$ cat src/rtl/seg_pkg.sv
// Shared character codes and helpers for the 4-digit 7-segment scanner.
// Pure definitions, no latency; no flow control involved.
package seg_pkg;

    typedef logic [4:0] char_t;
    typedef logic [6:0] seg_t;

    localparam char_t CH_0     = 5'd0;
    localparam char_t CH_1     = 5'd1;
    localparam char_t CH_2     = 5'd2;
    localparam char_t CH_3     = 5'd3;
    localparam char_t CH_4     = 5'd4;
    localparam char_t CH_5     = 5'd5;
    localparam char_t CH_6     = 5'd6;
    localparam char_t CH_7     = 5'd7;
    localparam char_t CH_8     = 5'd8;
    localparam char_t CH_9     = 5'd9;
    localparam char_t CH_A     = 5'd10;
    localparam char_t CH_B     = 5'd11;
    localparam char_t CH_C     = 5'd12;
    localparam char_t CH_D     = 5'd13;
    localparam char_t CH_E     = 5'd14;
    localparam char_t CH_F     = 5'd15;
    localparam char_t CH_H     = 5'd16;
    localparam char_t CH_L     = 5'd17;
    localparam char_t CH_P     = 5'd18;
    localparam char_t CH_N     = 5'd19;
    localparam char_t CH_O     = 5'd20;
    localparam char_t CH_U     = 5'd21;
    localparam char_t CH_DASH  = 5'd22;
    localparam char_t CH_UNDER = 5'd23;
    localparam char_t CH_T     = 5'd24;
    localparam char_t CH_R     = 5'd25;
    localparam char_t CH_Y     = 5'd26;
    localparam char_t CH_BLANK = 5'd31;

    localparam seg_t SEG_OFF = 7'h7F;

    // Message producers drive when something upstream goes wrong.
    localparam logic [19:0] MSG_ERR = {CH_BLANK, CH_E, CH_R, CH_R};

    // Everything latched at the start of a frame, so a frame never tears.
    typedef struct packed {
        logic [19:0] disp;
        logic [3:0]  blink;
        logic [3:0]  dp;
    } frame_t;

    localparam frame_t FRAME_RST = '{disp: {4{CH_BLANK}}, blink: 4'b0000, dp: 4'b0000};

    function automatic char_t char_at(input logic [19:0] d, input logic [1:0] s);
        char_t r;
        case (s)
            2'd0:    r = d[4:0];
            2'd1:    r = d[9:5];
            2'd2:    r = d[14:10];
            default: r = d[19:15];
        endcase
        return r;
    endfunction

endpackage

$ cat src/rtl/seg_decode.sv
// Character code to active-low {g,f,e,d,c,b,a} segment pattern.
// Combinational, zero latency; no flow control.
module seg_decode
    import seg_pkg::*;
(
    input  char_t code_i,
    output seg_t  seg_o
);

    always_comb begin
        seg_o = SEG_OFF;
        case (code_i)
            CH_0:     seg_o = 7'b1000000;
            CH_1:     seg_o = 7'b1111001;
            CH_2:     seg_o = 7'b0100100;
            CH_3:     seg_o = 7'b0110000;
            CH_4:     seg_o = 7'b0011001;
            CH_5:     seg_o = 7'b0010010;
            CH_6:     seg_o = 7'b0000010;
            CH_7:     seg_o = 7'b1111000;
            CH_8:     seg_o = 7'b0000000;
            CH_9:     seg_o = 7'b0010000;
            CH_A:     seg_o = 7'b0001000;
            CH_B:     seg_o = 7'b0000011;
            CH_C:     seg_o = 7'b1000110;
            CH_D:     seg_o = 7'b0100001;
            CH_E:     seg_o = 7'b0000110;
            CH_F:     seg_o = 7'b0001110;
            CH_H:     seg_o = 7'b0001001;
            CH_L:     seg_o = 7'b1000111;
            CH_P:     seg_o = 7'b0001100;
            CH_N:     seg_o = 7'b0101011;
            CH_O:     seg_o = 7'b0100011;
            CH_U:     seg_o = 7'b1000001;
            CH_DASH:  seg_o = 7'b0111111;
            CH_UNDER: seg_o = 7'b1110111;
            CH_T:     seg_o = 7'b0000111;
            CH_R:     seg_o = 7'b0101111;
            CH_Y:     seg_o = 7'b0010001;
            default:  seg_o = SEG_OFF;
        endcase
    end

endmodule

$ cat src/rtl/seg_scan.sv
// Scans four frame-coherent character codes onto a common-anode 4-digit display.
// Outputs registered, one cycle behind the scan counters; no backpressure, display free-runs.
module seg_scan
    import seg_pkg::*;
#(
    parameter int unsigned DIV       = 50000,
    parameter int unsigned DEAD      = 500,
    parameter int unsigned BLINK_DIV = 125
) (
    input  logic        clk,
    input  logic        rst,
    input  logic [19:0] disp,
    input  logic [3:0]  blink,
    input  logic [3:0]  dp_in,
    output logic [3:0]  an,
    output logic [6:0]  seg,
    output logic        dp,
    output logic        frame_tick
);

    localparam int unsigned PW = (DIV > 2) ? $clog2(DIV) : 1;
    localparam int unsigned BW = (BLINK_DIV > 1) ? $clog2(BLINK_DIV) : 1;
    localparam logic [PW-1:0] PCNT_LAST = PW'(DIV - 1);
    localparam logic [PW-1:0] DEAD_C    = PW'(DEAD);
    localparam logic [BW-1:0] FCNT_LAST = BW'(BLINK_DIV - 1);

    logic [PW-1:0] pcnt_q, pcnt_d;
    logic [1:0]    slot_q, slot_d;
    logic [BW-1:0] fcnt_q, fcnt_d;
    logic          bphase_q, bphase_d;
    frame_t        frame_q, frame_d;

    logic [3:0]    an_d;
    seg_t          seg_d;
    logic          dp_d;
    logic          tick_d;

    logic          slot_end;
    logic          frame_start;
    logic          frame_end;
    logic          en;
    char_t         cur_code;
    seg_t          cur_seg;

    assign slot_end    = (pcnt_q == PCNT_LAST);
    assign frame_start = (pcnt_q == '0) && (slot_q == 2'd3);
    assign frame_end   = slot_end && (slot_q == 2'd0);

    assign cur_code = char_at(frame_q.disp, slot_q);

    seg_decode u_dec (
        .code_i (cur_code),
        .seg_o  (cur_seg)
    );

    // Blink phase advances between frames so a digit never flickers mid-slot.
    always_comb begin
        pcnt_d   = slot_end ? '0 : pcnt_q + 1'b1;
        slot_d   = slot_end ? slot_q - 2'd1 : slot_q;
        fcnt_d   = fcnt_q;
        bphase_d = bphase_q;
        frame_d  = frame_q;
        if (frame_end) begin
            if (fcnt_q == FCNT_LAST) begin
                fcnt_d   = '0;
                bphase_d = ~bphase_q;
            end else begin
                fcnt_d = fcnt_q + 1'b1;
            end
        end
        if (frame_start) begin
            frame_d = '{disp: disp, blink: blink, dp: dp_in};
        end
    end

    always_comb begin
        en     = (pcnt_q >= DEAD_C) && !(bphase_q && frame_q.blink[slot_q]);
        an_d   = en ? ~(4'b0001 << slot_q) : 4'b1111;
        seg_d  = en ? cur_seg : SEG_OFF;
        dp_d   = en ? ~frame_q.dp[slot_q] : 1'b1;
        tick_d = frame_start;
    end

    always_ff @(posedge clk or negedge rst) begin
        if (!rst) begin
            pcnt_q     <= '0;
            slot_q     <= 2'd3;
            fcnt_q     <= '0;
            bphase_q   <= 1'b0;
            frame_q    <= FRAME_RST;
            an         <= 4'b1111;
            seg        <= SEG_OFF;
            dp         <= 1'b1;
            frame_tick <= 1'b0;
        end else begin
            pcnt_q     <= pcnt_d;
            slot_q     <= slot_d;
            fcnt_q     <= fcnt_d;
            bphase_q   <= bphase_d;
            frame_q    <= frame_d;
            an         <= an_d;
            seg        <= seg_d;
            dp         <= dp_d;
            frame_tick <= tick_d;
        end
    end

endmodule

$ cat config.mk
export PLATFORM = asap7
export DESIGN_NAME = seg_scan
export DESIGN_NICKNAME = d
export VERILOG_FILES = /design/src/rtl/seg_pkg.sv /design/src/rtl/seg_decode.sv /design/src/rtl/seg_scan.sv
export SDC_FILE = /design/constraint.sdc
export NUM_CORES = 1
export LEC_CHECK = 0
export ABC_AREA = 1
export BUFFER_PORTS_ARGS = -buffer_cell BUFx2_ASAP7_75t_R
export CAP_MARGIN = 20
export CORE_UTILIZATION = 54
export CORNER = TC
export DETAILED_ROUTE_END_ITERATION = 16
export GPL_TIMING_DRIVEN = 0
export PLACE_DENSITY = 0.83
export SLEW_MARGIN = 30
export SYNTH_ARGS = -nofsm -noshare
export SYNTH_HDL_FRONTEND = slang
export SYNTH_SLANG_ARGS = --single-unit
export TNS_END_PERCENT = 10
$ cat constraint.sdc
# times in ps, capacitances in fF
create_clock -name clk -period 290 [get_ports clk]
set_input_delay 29 -clock clk [delete_from_list [all_inputs] [get_ports clk]]
set_output_delay 29 -clock clk [all_outputs]
set_load 10 [all_outputs]
$ cat asap7_excerpts/config.mk
# From asap7/config.mk (excerpt)
# The design's config.mk overrides what is set with ?=.
export DONT_USE_CELLS          = *x1p*_ASAP7* *xp*_ASAP7*
export DONT_USE_CELLS          += SDF* ICG*
export IO_PLACER_H             ?= M4
export IO_PLACER_V             ?= M5
export PLACE_DENSITY ?= 0.60
export MIN_ROUTING_LAYER       ?= M2
export MIN_CLK_ROUTING_LAYER   ?= M4
export MAX_ROUTING_LAYER       ?= M7
$ cat asap7_excerpts/tech.lef
# From asap7/lef/asap7_tech_1x_201209.lef (excerpt)
LAYER M2
  TYPE ROUTING ;
  DIRECTION HORIZONTAL ;
  WIDTH 0.018 ;
  PITCH 0.045 0.036 ;
END M2
LAYER M3
  TYPE ROUTING ;
  DIRECTION VERTICAL ;
  PITCH 0.036 ;
  WIDTH 0.018 ;
END M3
LAYER M4
  TYPE ROUTING ;
  DIRECTION HORIZONTAL ;
  PITCH 0.048 ;
  WIDTH 0.024 ;
END M4
LAYER M5
  TYPE ROUTING ;
  DIRECTION VERTICAL ;
  PITCH 0.048 ;
  WIDTH 0.024 ;
END M5
LAYER M6
  TYPE ROUTING ;
  DIRECTION HORIZONTAL ;
  PITCH 0.064 ;
  WIDTH 0.032 ;
END M6
LAYER M7
  TYPE ROUTING ;
  DIRECTION VERTICAL ;
  PITCH 0.064 ;
  WIDTH 0.032 ;
  TYPE ROUTING ;
  DIRECTION VERTICAL ;
END M7
# From asap7/lef/asap7sc7p5t_28_R_1x_220121a.lef (excerpt)
SITE asap7sc7p5t
  CLASS CORE ;
  SIZE 0.054 BY 0.270 ;
END asap7sc7p5t
$ cat asap7_excerpts/setRC.tcl
# From asap7/setRC.tcl (excerpt)
# kohm/um and fF/um, for estimates until the routed wires are extracted.
set_layer_rc -layer M2 -resistance 4.62311E-02 -capacitance 1.84542E-01
set_layer_rc -layer M3 -resistance 3.63251E-02 -capacitance 1.53955E-01
set_layer_rc -layer M4 -resistance 2.03083E-02 -capacitance 1.89434E-01
set_layer_rc -layer M5 -resistance 1.93005E-02 -capacitance 1.71593E-01
set_layer_rc -layer M6 -resistance 1.18619E-02 -capacitance 1.76146E-01
set_layer_rc -layer M7 -resistance 1.25311E-02 -capacitance 1.47030E-01
set_wire_rc -signal -resistance 3.23151E-02 -capacitance 1.73323E-01
set_wire_rc -clock -resistance 5.13971E-02 -capacitance 1.44549E-01
$ cat asap7_excerpts/cells.lib
/* Parts of the Liberty data used for synthesis and timing (excerpt, values as in the source).
   Cells: for some kinds of gate, the type with the most instances after synthesis of run 1. It also
   covers part of the worst setup path after synthesis of run 1. Some of that path's arcs have their
   delay table, with only the index points near the path's slews and loads. All files have the units
   and conditions of the first. Everything else is left out. */
/* asap7/lib/NLDM/asap7sc7p5t_AO_RVT_TT_nldm_211120.lib.gz */
library (asap7sc7p5t_AO_RVT_TT_nldm_211120) {
  delay_model : table_lookup;
  capacitive_load_unit (1,ff);
  leakage_power_unit : "1pW";
  time_unit : "1ps";
  voltage_unit : "1V";
  input_threshold_pct_fall : 50;
  input_threshold_pct_rise : 50;
  nom_temperature : 25;
  nom_voltage : 0.7;
  output_threshold_pct_fall : 50;
  output_threshold_pct_rise : 50;
  slew_lower_threshold_pct_fall : 10;
  slew_lower_threshold_pct_rise : 10;
  slew_upper_threshold_pct_fall : 90;
  slew_upper_threshold_pct_rise : 90;
  operating_conditions (PVT_0P7V_25C) {
    process : 1;
    temperature : 25;
    voltage : 0.7;
  }
  lu_table_template (delay_template_7x7_x1) {
    variable_1 : input_net_transition;
    variable_2 : total_output_net_capacitance;
  }
  cell (AOI21x1_ASAP7_75t_R) {
    area : 0.11664;
    pin (Y) {
      direction : output;
      function : "(!A1 * !B) + (!A2 * !B)";
      max_capacitance : 23.04;
      timing () {
        related_pin : "A2";
        timing_sense : negative_unate;
        timing_type : combinational;
        cell_rise (delay_template_7x7_x1) {
          index_1 ("10, 20");
          index_2 ("2.88, 5.76, 11.52");
          values ( \
            "20.0967, 31.2791, 53.5571", \
            "22.8172, 33.9947, 56.2696" \
          );
        }
      }
    }
    pin (A1) {
      direction : input;
      capacitance : 1.11252;
      rise_capacitance : 1.09883;
      fall_capacitance : 1.11252;
    }
    pin (A2) {
      direction : input;
      capacitance : 0.963289;
      rise_capacitance : 0.963289;
      fall_capacitance : 0.962465;
    }
    pin (B) {
      direction : input;
      capacitance : 1.13437;
      rise_capacitance : 1.13437;
      fall_capacitance : 1.1324;
    }
  }
}
/* asap7/lib/NLDM/asap7sc7p5t_INVBUF_RVT_TT_nldm_220122.lib.gz */
library (asap7sc7p5t_INVBUF_RVT_TT_nldm_211120) {
  lu_table_template (delay_template_7x7_x1) {
    variable_1 : input_net_transition;
    variable_2 : total_output_net_capacitance;
  }
  cell (BUFx6f_ASAP7_75t_R) {
    area : 0.1458;
    pin (Y) {
      direction : output;
      function : "A";
      max_capacitance : 184.32;
      timing () {
        related_pin : "A";
        timing_sense : positive_unate;
        timing_type : combinational;
        cell_fall (delay_template_7x7_x1) {
          index_1 ("20, 40, 80");
          index_2 ("5.76, 11.52, 23.04");
          values ( \
            "23.4789, 27.2467, 33.9522", \
            "29.6023, 33.501, 40.2615", \
            "38.1133, 42.1747, 49.1103" \
          );
        }
      }
    }
    pin (A) {
      direction : input;
      capacitance : 1.20287;
      rise_capacitance : 1.20169;
      fall_capacitance : 1.20287;
    }
  }
  cell (INVx1_ASAP7_75t_R) {
    area : 0.04374;
    leakage_power () {
      value : 51.1588;
    }
    pin (Y) {
      direction : output;
      function : "!A";
      max_capacitance : 46.08;
    }
    pin (A) {
      direction : input;
      capacitance : 0.619928;
      rise_capacitance : 0.619928;
      fall_capacitance : 0.619647;
    }
  }
}
/* asap7/lib/NLDM/asap7sc7p5t_OA_RVT_TT_nldm_211120.lib.gz */
library (asap7sc7p5t_OA_RVT_TT_nldm_211120) {
  lu_table_template (delay_template_7x7_x1) {
    variable_1 : input_net_transition;
    variable_2 : total_output_net_capacitance;
  }
  cell (OAI21x1_ASAP7_75t_R) {
    area : 0.11664;
    pin (Y) {
      direction : output;
      function : "(!A1 * !A2) + (!B)";
      max_capacitance : 46.08;
      timing () {
        related_pin : "A2";
        timing_sense : negative_unate;
        timing_type : combinational;
        cell_fall (delay_template_7x7_x1) {
          index_1 ("5, 10, 20");
          index_2 ("1.44, 2.88, 5.76");
          values ( \
            "10.0274, 14.1564, 22.3488", \
            "11.2579, 15.4091, 23.6117", \
            "13.4981, 17.8524, 26.0543" \
          );
        }
      }
    }
    pin (A1) {
      direction : input;
      capacitance : 1.1124;
      rise_capacitance : 1.1124;
      fall_capacitance : 1.09705;
    }
    pin (A2) {
      direction : input;
      capacitance : 0.952497;
      rise_capacitance : 0.952497;
      fall_capacitance : 0.952422;
    }
    pin (B) {
      direction : input;
      capacitance : 1.25069;
      rise_capacitance : 1.24855;
      fall_capacitance : 1.25069;
    }
  }
}
/* asap7/lib/NLDM/asap7sc7p5t_SEQ_RVT_TT_nldm_220123.lib */
library (asap7sc7p5t_SEQ_RVT_TT_nldm_220123) {
  cell (DFFASRHQNx1_ASAP7_75t_R) {
    area : 0.37908;
    leakage_power () {
      value : 288.555;
    }
    pin (QN) {
      direction : output;
      function : "IQN";
      max_capacitance : 46.08;
    }
    pin (CLK) {
      direction : input;
      capacitance : 0.462899;
      rise_capacitance : 0.462899;
      fall_capacitance : 0.461096;
    }
    pin (D) {
      direction : input;
      capacitance : 0.561679;
      rise_capacitance : 0.561679;
      fall_capacitance : 0.558755;
    }
    pin (RESETN) {
      direction : input;
      capacitance : 0.73979;
      rise_capacitance : 0.73979;
      fall_capacitance : 0.737324;
    }
    pin (SETN) {
      direction : input;
      capacitance : 1.07945;
      rise_capacitance : 1.07724;
      fall_capacitance : 1.07945;
    }
    ff (IQN,IQNN) {
      clear : "!SETN";
      clocked_on : "CLK";
      next_state : "!D";
      preset : "!RESETN";
    }
  }
}
/* asap7/lib/NLDM/asap7sc7p5t_SIMPLE_RVT_TT_nldm_211120.lib.gz */
library (asap7sc7p5t_SIMPLE_RVT_TT_nldm_211120) {
  lu_table_template (delay_template_7x7_x1) {
    variable_1 : input_net_transition;
    variable_2 : total_output_net_capacitance;
  }
  cell (NAND2x1_ASAP7_75t_R) {
    area : 0.08748;
    leakage_power () {
      value : 91.2355;
    }
    pin (Y) {
      direction : output;
      function : "(!A) + (!B)";
      max_capacitance : 46.08;
    }
    pin (A) {
      direction : input;
      capacitance : 0.990183;
      rise_capacitance : 0.990183;
      fall_capacitance : 0.953971;
    }
    pin (B) {
      direction : input;
      capacitance : 0.990331;
      rise_capacitance : 0.988843;
      fall_capacitance : 0.990331;
    }
  }
  cell (NOR2x1_ASAP7_75t_R) {
    area : 0.08748;
    pin (Y) {
      direction : output;
      function : "(!A * !B)";
      max_capacitance : 46.08;
      timing () {
        related_pin : "A";
        timing_sense : negative_unate;
        timing_type : combinational;
        cell_rise (delay_template_7x7_x1) {
          index_1 ("5, 10, 20, 40");
          index_2 ("0.72, 1.44");
          values ( \
            "9.49606, 12.3667", \
            "11.0345, 13.9278", \
            "13.4771, 16.6966", \
            "16.7342, 20.6124" \
          );
        }
      }
    }
    pin (A) {
      direction : input;
      capacitance : 1.00136;
      rise_capacitance : 0.963743;
      fall_capacitance : 1.00136;
    }
    pin (B) {
      direction : input;
      capacitance : 1.01718;
      rise_capacitance : 1.01718;
      fall_capacitance : 1.01471;
    }
  }
}
### Cells and area after synthesis of run 1, for the excerpt's cell types

Instances and area:

| cell type | number | area of all instances (um2) |
|---|---|---|
| INVx1 | 97 | 4.243 |
| NAND2x1 | 76 | 6.648 |
| DFFASRHQNx1 | 67 | 25.398 |
| OAI21x1 | 49 | 5.715 |
| NOR2x1 | 34 | 2.974 |
| AOI21x1 | 15 | 1.750 |
| BUFx6f | 3 | 0.437 |
| types not in the excerpt (26) | 121 | 14.536 |
| total | 462 | 61.703 |

### Cell delays on the worst setup path before layout of run 1

No wires, ideal clock.

| launch | value |
|---|---|
| kind | reg-to-reg |
| clock arrival at the launching flip-flop | 0.0 ps |

Arcs:

| cell type | timing arc | edges | input transition (ps) | output load (fF) | arc delay (ps) | arrival at the output (ps) |
|---|---|---|---|---|---|---|
| DFFASRHQNx1 | CLK to QN | rise to fall | 0.0 | 2.34 | 62.1 | 62.1 |
| BUFx12f | A to Y | fall to fall | 34.3 | 10.76 | 28.0 | 90.1 |
| NOR2x2 | A to Y | fall to rise | 12.5 | 6.85 | 22.4 | 112.5 |
| NAND2x1 | B to Y | rise to fall | 34.6 | 1.85 | 17.5 | 130.0 |
| NAND2x2 | A to Y | fall to rise | 20.8 | 2.48 | 18.1 | 148.1 |
| NOR2x2 | A to Y | rise to fall | 19.9 | 4.04 | 18.4 | 166.4 |
| BUFx6f | A to Y | fall to fall | 20.9 | 9.15 | 26.0 | 192.4 |
| AOI21x1 | A2 to Y | fall to rise | 15.2 | 3.09 | 22.3 | 214.7 |
| NAND2x1 | B to Y | rise to fall | 34.8 | 1.00 | 13.6 | 228.4 |
| NOR2x1 | A to Y | fall to rise | 15.8 | 0.95 | 13.4 | 241.8 |
| OAI21x1 | A2 to Y | rise to fall | 16.8 | 2.04 | 14.6 | 256.4 |
| NAND2x2 | B to Y | fall to rise | 22.3 | 0.56 | 11.8 | 268.2 |

| at the end point | value |
|---|---|
| data arrival time | 268.2 ps |
| required time | 267.0 ps |
| setup slack | -1.1 ps |

==> flow_summary.toml, run 1 <==
[setup_path]
cpPeakStageDelay_ps = 61
crit_top_cell = "NOR2x1"
crit_path_max_fanout = 10
worstPathCellList = "BUFx12 > BUFx12f > NOR2x1 > NOR2x1 > AOI21x1 > BUFx6f > AOI21x1 > NAND2x1 > NOR2x1 > OAI21x1 > NAND2x2"
cp.arrival_ps = 349
worstSetupEndpointType = "flip-flop"
worstPathRequired_ps = 338
worst-setup-path-type = "reg -> reg"
worst_path_max_delay_cell = "DFFASRHQNx1"
start_kind = "flip-flop"

[clocking]
cts_tree = "built"
numClockSinks = 67
cts_buffers = 9
clockBufferDepth = 2
clk_pin_slew_ps = 23
root_buffer = "BUFx4"
htree_levels = 3
clock_latency_ps = 64

[synthesis]
synth_top_area_cell = "DFFASRHQNx1"
synth.avg_cell_area_sq_um = 0.1336
synthTopCellsByArea = "DFFASRHQNx1, NAND2x1, OAI21x1, INVx1, NOR2x1"
synthCells = 462
synth_seq_cells = 67
yosysWarnings = 1
yosysSeqAreaShare_pct = 41.16
synth_top_area_share_pct = 41.16
synth_cell_types = 33
synth.cell_area_sq_um = 61.70

[drt]
dr.pass1.iters = 3
routedWlPerCell_um = 1.527
viasPerCell = 5.911
ant_nets = 0
drc_errors = 0
routed_wl_mm = 1.136
drt-initial-drc-count = 38
vias = 4398

[die]
pin_count = 43
start_util_pct = 55.08
floorplan.die_area_sq_um = 161.0
fp.dieH_um = 12.69
rows = 39
coreArea_sq_um = 112.0
die_w_um = 12.69

[status]
status = "complete, but fails checks"
violations = "negative setup slack"

[cells_and_area]
n_fill_cell = 492
post-route-cell-area_sq_um = 79.11
multiInputGateArea_sq_um = 30.63
area_delta_synth_final_pct = 28.21
instances_no_fill = 744
nets = 691
diodes = 0
ff_latch_area_sq_um = 25.40
drive_gt1_share_pct = 30.93

[timing]
maxSlewViolCount = 0
finalSetupViolCount = 21
min_period_ps = 301.8
finClkSkew_ps = 4.744
setup_slack_ps = -11.79
finalHoldViolations = 0
tightest_slew_ps = 75.56
max_freq_mhz = 3314
relSlewSlack_pct = 76.39
fin_hold_ws_ps = 1.788
post-route-period-util_pct = 104.1
rsz0062_at_grt = "yes"

[min_path]
hp-class = "in -> reg"

[global_routing]
grt_pass1_vias = 4133
grt-ovfl-total = 0
grt_usage_pct = 8.894
grt_max_degree = 33
grt_pass1_wl_mm = 1.873

[pwr]
power_leakage_nw = 71.74
powerDensity_nw_per_um2 = 5679
vdd_drop_max_mv = 2.736
power.total_mw = 0.4492

[placed_design]
dp_cells = 650
post-dp-hpwl_um = 792.4
place_area_sq_um = 70.55
portBuffers = 42
gp_congestion = 0.5236

[run]
cap_violations = 0
[worst paths after layout]
| path | start | end | slack (ps) | depth (start not counted) |
|---|---|---|---|---|
| setup reg to reg | slot_q[1] | seg[3] | -12 | 11 |
| hold reg to reg | pcnt_q[0] | pcnt_q[0] | 55 | 0 |
| setup / recovery | slot_q[1] | seg[3] | -12 | 11 |
| min in group asynchronous | rst | frame_q[15] | 13 | 4 |
| max in group asynchronous | rst | seg[1] | 225 | 4 |
| hold / removal | disp[0] | frame_q[8] | 2 | 4 |
[state kept, by name (all words and copies together), names as in the netlist]
register and cells:
fcnt_q 7, an 4, dp 1, pcnt_q 16, seg 7, bphase_q 1
frame_q 28, frame_tick 1, slot_q 2
[routing by layer]
metal,wire [um],part of all wire [%],up-vias,track usage (%)
M1,-,-,1755,-
M2,400,35,2411,19.18
M3,598,53,202,18.80
M4,102,9.0,30,2.307
M5,34,3.0,0,3.169
M6,0,0,0,0
M7,0,0,-,0
[synth_stat cells, drive strengths merged]
library cell    n
XOR2           10
DFFASRHQN      67
XNOR2           2
AO21           18
AOI211          1
AND2           14
NOR3            6
NAND2          84
AOI22           2
OR5             1
AND4            2
AND3           11
AO22            4
TIEHI           1
OAI21          49
AOI21          15
OR3             4
NAND3          11
INV           101
NOR2           39
BUF            12
OAI22           1
AND5            3
OR2             1
OA21            3
[logic make-up (layout without fill, tap and decap cells)]
kind of cell / after synthesis / after routing / synth area share [%]
simple gates: 176 / 177 / 28.43
buf+inv: 113 / 250 / 10.23
compound gates: 93 / 93 / 16.99
flops: 67 / 67 / 41.16
xor+xnor: 12 / 12 / 3.119
other cells: 1 / 67 / 0.07089
[per-stage QoR]
stage	setup TNS [ps]	setup slack, ps	utilization (%)
floorplan	-0.5317	-0.1329	-
global placement	-294.5	-23.10	62.40
detailed placement	-386.6	-27.60	62.98
CTS	-39.10	-11.24	68.92
global route	-303.5	-18.60	70.62
finish	-53.24	-11.79	70.62
[cell type report]
cell class                 instances  area share (%)
clock buffer                      14           2.119
buffer                            12           2.248
clock inverter                     2          0.2212
tap                               78           2.875
sequential                        67           32.10
inverter                         101           5.787
timing repair buffer             121           12.22
tie                               67           3.704
multi-input combinational        282           38.72
[report_power, final]
| part | internal (mW) | total [mW] | leakage [nW] | switching, mW |
|---|---|---|---|---|
| clock network | 0.109 | 0.209 | 2.34 | 0.0999 |
| logic | 0.0185 | 0.0386 | 57.1 | 0.0201 |
| registers | 0.202 | 0.202 | 12.3 | 0 |
[repair_timing]
item                                    4_1_cts  5_1_grt
gates cloned                                  1        1
resized for setup                             7        7
hold buffers                                 53        5
endpoints found under the hold margin        38        5
setup buffers                                 5       13
pin swaps                                     2        7
endpoints found under the setup margin       48       40
[critical path, delay by kind of cell (launching register included)]
kind,cells,cell delay (ps)
compound gates,3,62
buf+inv,3,84
flops,1,61
simple gates,5,71
[cells in the final DEF, fill, tap and decap left out, types with 5 or more instances in the layout]
| master | Yosys | final |
|---|---|---|
| AOI21x1 | 15 | 15 |
| BUFx4 | 0 | 9 |
| NAND2x2 | 8 | 11 |
| BUFx6f | 3 | 5 |
| BUFx3 | 5 | 24 |
| AND2x2 | 14 | 13 |
| BUFx2 | 0 | 101 |
| NOR3x1 | 6 | 6 |
| AO21x1 | 18 | 18 |
| NOR2x1 | 34 | 31 |
| NAND2x1 | 76 | 73 |
| XOR2x2 | 10 | 10 |
| NAND3x1 | 11 | 10 |
| OAI21x1 | 49 | 49 |
| TIEHIx1 | 1 | 67 |
| INVx1 | 97 | 95 |
| AND3x1 | 11 | 11 |
| NOR2x2 | 5 | 9 |
| DFFASRHQNx1 | 67 | 67 |
(Power assumes the default switching activity.)
==> run 2, diff against run 1 <==
--- a/config.mk
+++ b/config.mk
@@ -19,2 +19 @@
 export SYNTH_SLANG_ARGS = --single-unit
-export TNS_END_PERCENT = 10
==> constraint.sdc (replaced) <==
# times in ps, capacitances in fF
create_clock -name clk -period 290 [get_ports clk]
set_input_delay 14.5 -clock clk [delete_from_list [all_inputs] [get_ports clk]]
set_output_delay 14.5 -clock clk [all_outputs]
set_load 10 [all_outputs]
==> run 2 against run 1 <==
  * The run still ends with negative setup slack unresolved
  * Worst hold slack lost 0.76 ps
  * Global-route usage grew 0.37 points
  * Wire length grew 14%
  * Register-to-register slack lost 6 ps
  * Critical endpoint unchanged
==> flow_summary.toml, run 2 (same netlist as run 1, synthesis figures left out) <==
[status]
status = "complete, but fails checks"
violations = "negative setup slack"

[setup_path]
worstPathCellList = "BUFx12 > BUFx6f > AND2x4 > NAND2x2 > AOI21x1 > BUFx6f > AOI21x1 > NAND2x1 > NOR2x1 > OAI21x1 > NAND2x2"
worst-setup-path-type = "reg -> reg"
worst_path_max_delay_cell = "DFFASRHQNx1"
worstSetupEndpointType = "flip-flop"
cpPeakStageDelay_ps = 63
worstPathRequired_ps = 336
crit_path_max_fanout = 6
cp.arrival_ps = 354
start_kind = "flip-flop"

[timing]
finalSetupViolCount = 11
finalHoldViolations = 0
finClkSkew_ps = 4.468
maxSlewViolCount = 0
max_freq_mhz = 3248
fin_hold_ws_ps = 1.024
min_period_ps = 307.9
setup_slack_ps = -17.90
rsz0062_at_grt = "yes"
setup_tns_ps = -93.12
relSlewSlack_pct = 73.42
tightest_slew_ps = 85.05
post-route-period-util_pct = 106.2

[drt]
ant_nets = 0
vias = 4711
drt-initial-drc-count = 91
routed_wl_mm = 1.294
viasPerCell = 6.079
routedWlPerCell_um = 1.670
dr.pass1.iters = 4
drc_errors = 0

[die]
rows = 39
pin_count = 43
die_w_um = 12.69
floorplan.die_area_sq_um = 161.0
fp.dieH_um = 12.69
start_util_pct = 55.08
coreArea_sq_um = 112.0

[placed_design]
dp_cells = 650
gp_congestion = 0.5413
place_area_sq_um = 70.61
portBuffers = 42
post-dp-hpwl_um = 795.5
dp_slack_ps = -25.86

[pwr]
power_switching_mw = 0.1152
p_int_mw = 0.3178
vdd_drop_max_mv = 2.249
switching_share_pct = 26.60
clkPwrFrac_pct = 43.8
power_leakage_nw = 80.52
power.total_mw = 0.4331
power_frac_comb_pct = 9.5
p_seq_share_pct = 46.6
powerDensity_nw_per_um2 = 5202

[global_routing]
grt_usage_pct = 9.267
grt_pass1_vias = 4245
grt-ovfl-total = 0
grt_max_degree = 29
grt_pass1_wl_mm = 1.959

[cells_and_area]
top_register = "frame_q"
instances_no_fill = 775
diodes = 0
nets = 723
reg_top3 = "frame_q x28, pcnt_q x16"
largest_reg_flops = 28
final_common_cell = "BUFx2"
final_util_pct = 74.32
layout_common_cells = "BUFx2, INVx1, DFFASRHQNx1, TIEHIx1, NAND2x1"
post-route-cell-area_sq_um = 83.25
area_delta_synth_final_pct = 34.92
drive_gt1_share_pct = 35.72

[clocking]
numClockSinks = 67
clockBufferDepth = 2
clk_pin_slew_ps = 22
clock_latency_ps = 63
root_buffer = "BUFx4"
htree_levels = 3
cts_buffers = 9
cts_tree = "built"

[run]
cap_violations = 0

[min_path]
hp-class = "in -> reg"
run 2: critical path, delay by kind of cell (launching register included):
family / cells / cell delay (ps)
DFF: 1 / 63
AOI/OAI and AO/OA: 3 / 60
buffers and inverters: 3 / 83
and+or+nand+nor: 5 / 80
run 2: worst paths after layout:
check | to | startpoint | cells after the start | slack (ps)
worst max register to register | seg[3] | slot_q[1] | 11 | -18
min in group asynchronous | frame_q[6] | rst | 5 | 16
worst min-delay path | frame_q[15] | disp[7] | 5 | 1
worst max-delay path | seg[3] | slot_q[1] | 11 | -18
max in group asynchronous | frame_q[8] | rst | 5 | 213
worst min register to register | pcnt_q[0] | pcnt_q[0] | 0 | 56
run 2: power groups by stage:
stage          registers [mW]  logic, mW  clock network (mW)
2_1_floorplan           0.208    0.00886                   0
6_report                0.202     0.0413               0.190
4_1_cts                 0.202     0.0385               0.190
3_5_place_dp            0.208     0.0252                   0
5_1_grt                 0.202     0.0437               0.200
3_3_place_gp            0.208     0.0221                   0
run 2: per-layer routing:
layer / vias to the layer above / GRT usage (%) / wire length [um] / share of wire [%]
M2: 2561 / 20.93 / 423 / 33
M6: 0 / 0 / 0 / 0
M5: 0 / 3.245 / 38 / 2.9
M7: - / 0 / 0 / 0
M4: 39 / 1.963 / 129 / 10
M3: 295 / 19.17 / 703 / 54
M1: 1816 / - / - / -
run 2: what timing repair did:
item	4_1_cts	5_1_grt
cloned	1	1
endpoints found under the setup margin	45	40
hold buffers	59	8
gates resized for setup	12	25
hold endpoints to repair	95	8
pin swaps	5	6
setup buffers	12	29
run 2: final cells by class:
class	instances	area (sq um)
multi-input combinational	282	31.59
fill	449	28.77
sequential	67	25.40
timing repair buffer	153	12.92
inverter	101	4.622
tie	67	2.931
tap	78	2.274
buffer	12	1.895
clock buffer	14	1.545
clock inverter	1	0.07290
==> run 3, diff against run 2 <==
- CORE_MARGIN: not set -> 1.2
==> run 3 against run 2 <==
  * The run still ends with negative setup slack unresolved
  * Highest routed layer unchanged
  * Clock power grew 11%
  * Setup slack gained 13 ps
  * Power grew 5.0%
  * Final cell count grew 0.13%
  * First-iteration DRC count shrank 44%
==> flow_summary.toml, run 3 (same netlist as run 1, synthesis figures left out) <==
[setup_path]
worstSetupEndpointType = "flip-flop"
path_buf_inv = 2
worst_path_max_delay_cell = "DFFASRHQNx1"
cp_top_family = "simple AND/OR/NAND/NOR gates"
crit_path_max_fanout = 8
crit_top_cell = "NAND2x2"
cpPeakStageDelay_ps = 62
worstPathCellList = "BUFx12 > NOR2x2 > NAND2x2 > NAND2x2 > NOR2x2 > BUFx6f > AOI21x1 > NAND2x1 > NOR2x1 > OAI21x1 > NAND2x2"
cp.arrival_ps = 341
start_kind = "flip-flop"
worstPathRequired_ps = 336
worst-setup-path-type = "reg -> reg"

[timing]
tightest_slew_ps = 133.2
finClkSkew_ps = 3.880
min_period_ps = 295.2
rsz0062_at_grt = "yes"
post-route-period-util_pct = 101.8
setup_tns_ps = -16.57
relSlewSlack_pct = 58.38
fin_hold_ws_ps = 1.194
maxSlewViolCount = 0
setup_slack_ps = -5.247
finalHoldViolations = 0
max_freq_mhz = 3387
finalSetupViolCount = 5

[drt]
ant_nets = 0
dr.pass1.iters = 5
vias = 4674
drt-initial-drc-count = 51
viasPerCell = 6.023
routedWlPerCell_um = 1.631
routed_wl_mm = 1.266
drc_errors = 0

[die]
start_util_pct = 55.08
rows = 39
floorplan.die_area_sq_um = 171.3
pin_count = 43
die_w_um = 13.09
fp.dieH_um = 13.09
coreArea_sq_um = 112.0

[cells_and_area]
drive_gt1_share_pct = 35.39
reg_top3 = "frame_q x28, pcnt_q x16"
post-route-cell-area_sq_um = 82.87
top_register = "frame_q"
diodes = 0
instances_no_fill = 776
area_delta_synth_final_pct = 34.31
largest_reg_flops = 28
nets = 723
final_common_cell = "BUFx2"
layout_common_cells = "BUFx2, INVx1, NAND2x1, DFFASRHQNx1, TIEHIx1"

[clocking]
cts_tree = "built"
root_buffer = "BUFx4"
clk_pin_slew_ps = 24
clockBufferDepth = 2
cts_buffers = 9
htree_levels = 3
numClockSinks = 67
clock_latency_ps = 63

[placed_design]
post-dp-hpwl_um = 816.6
dp_cells = 651
place_area_sq_um = 70.93
portBuffers = 42
gp_congestion = 0.5599

[global_routing]
grt_pass1_vias = 4390
grt_usage_pct = 9.227
grt-ovfl-total = 0
grt_max_degree = 28
grt_pass1_wl_mm = 2.037

[run]
cap_violations = 0

[status]
violations = "negative setup slack"
status = "complete, but fails checks"

[pwr]
power_leakage_nw = 78.32
power.total_mw = 0.4547
vdd_drop_max_mv = 2.126
powerDensity_nw_per_um2 = 5487

[min_path]
hp-class = "in -> reg"
-- run 3: timing repair --
item / CTS / global route
gates resized for setup: 18 / 9
endpoints found under the hold margin: 75 / 2
endpoints found under the setup margin: 43 / 38
gates cloned: 2 / 0
pin swaps: 14 / 15
hold buffers: 68 / 2
setup buffers: 16 / 21
-- run 3: layer usage --
metal / up-vias / track usage (%) / wire (um)
M2: 2517 / 19.62 / 412
M6: 0 / 0 / 0
M4: 41 / 1.911 / 118
M3: 297 / 20.38 / 693
M1: 1819 / - / -
M7: - / 0 / 0
M5: 0 / 2.869 / 41
-- run 3: power breakdown --
| group | switching [mW] | internal [mW] |
|---|---|---|
| sequential | 0 | 0.202 |
| combinational | 0.0216 | 0.0217 |
| clock | 0.107 | 0.103 |
-- run 3: metrics by stage --
step,utilization (%),worst slack [ps]
final,73.98,-5.247
after global routing,73.98,-15.54
after CTS,71.70,-4.041
after detailed placement,63.32,-22.19
after global placement,62.45,-21.28
after floorplan,-,0.7180
-- run 3: path summary, 6_finish.rpt --
check / from / end / slack (ps) / cells after the start
setup / recovery: slot_q[1] / seg[3] / -5 / 11
max in group asynchronous: rst / seg[6] / 185 / 5
setup reg to reg: slot_q[1] / seg[3] / -5 / 11
hold / removal: blink[0] / frame_q[4] / 1 / 5
hold reg to reg: pcnt_q[0] / pcnt_q[0] / 58 / 0
min in group asynchronous: rst / fcnt_q[0] / 7 / 5
-- run 3: final cells by class --
cell class                 count  area (sq um)
buffer                        12         1.866
clock buffer                  12         1.502
clock inverter                 4        0.3645
fill                         498         29.15
inverter                     101         4.607
multi-input combinational    282         31.35
sequential                    67         25.40
tap                           78         2.274
tie                           67         2.931
timing repair buffer         153         12.58
-- run 3: worst reg2reg max path, stage by stage, from the launching register on --
cell and delay (ps):
DFFASRHQNx1 62, BUFx12 35, NOR2x2 25, NAND2x2 16, NAND2x2 17, NOR2x2 22
BUFx6f 25, AOI21x1 22, NAND2x1 14, NOR2x1 14, OAI21x1 15, NAND2x2 12
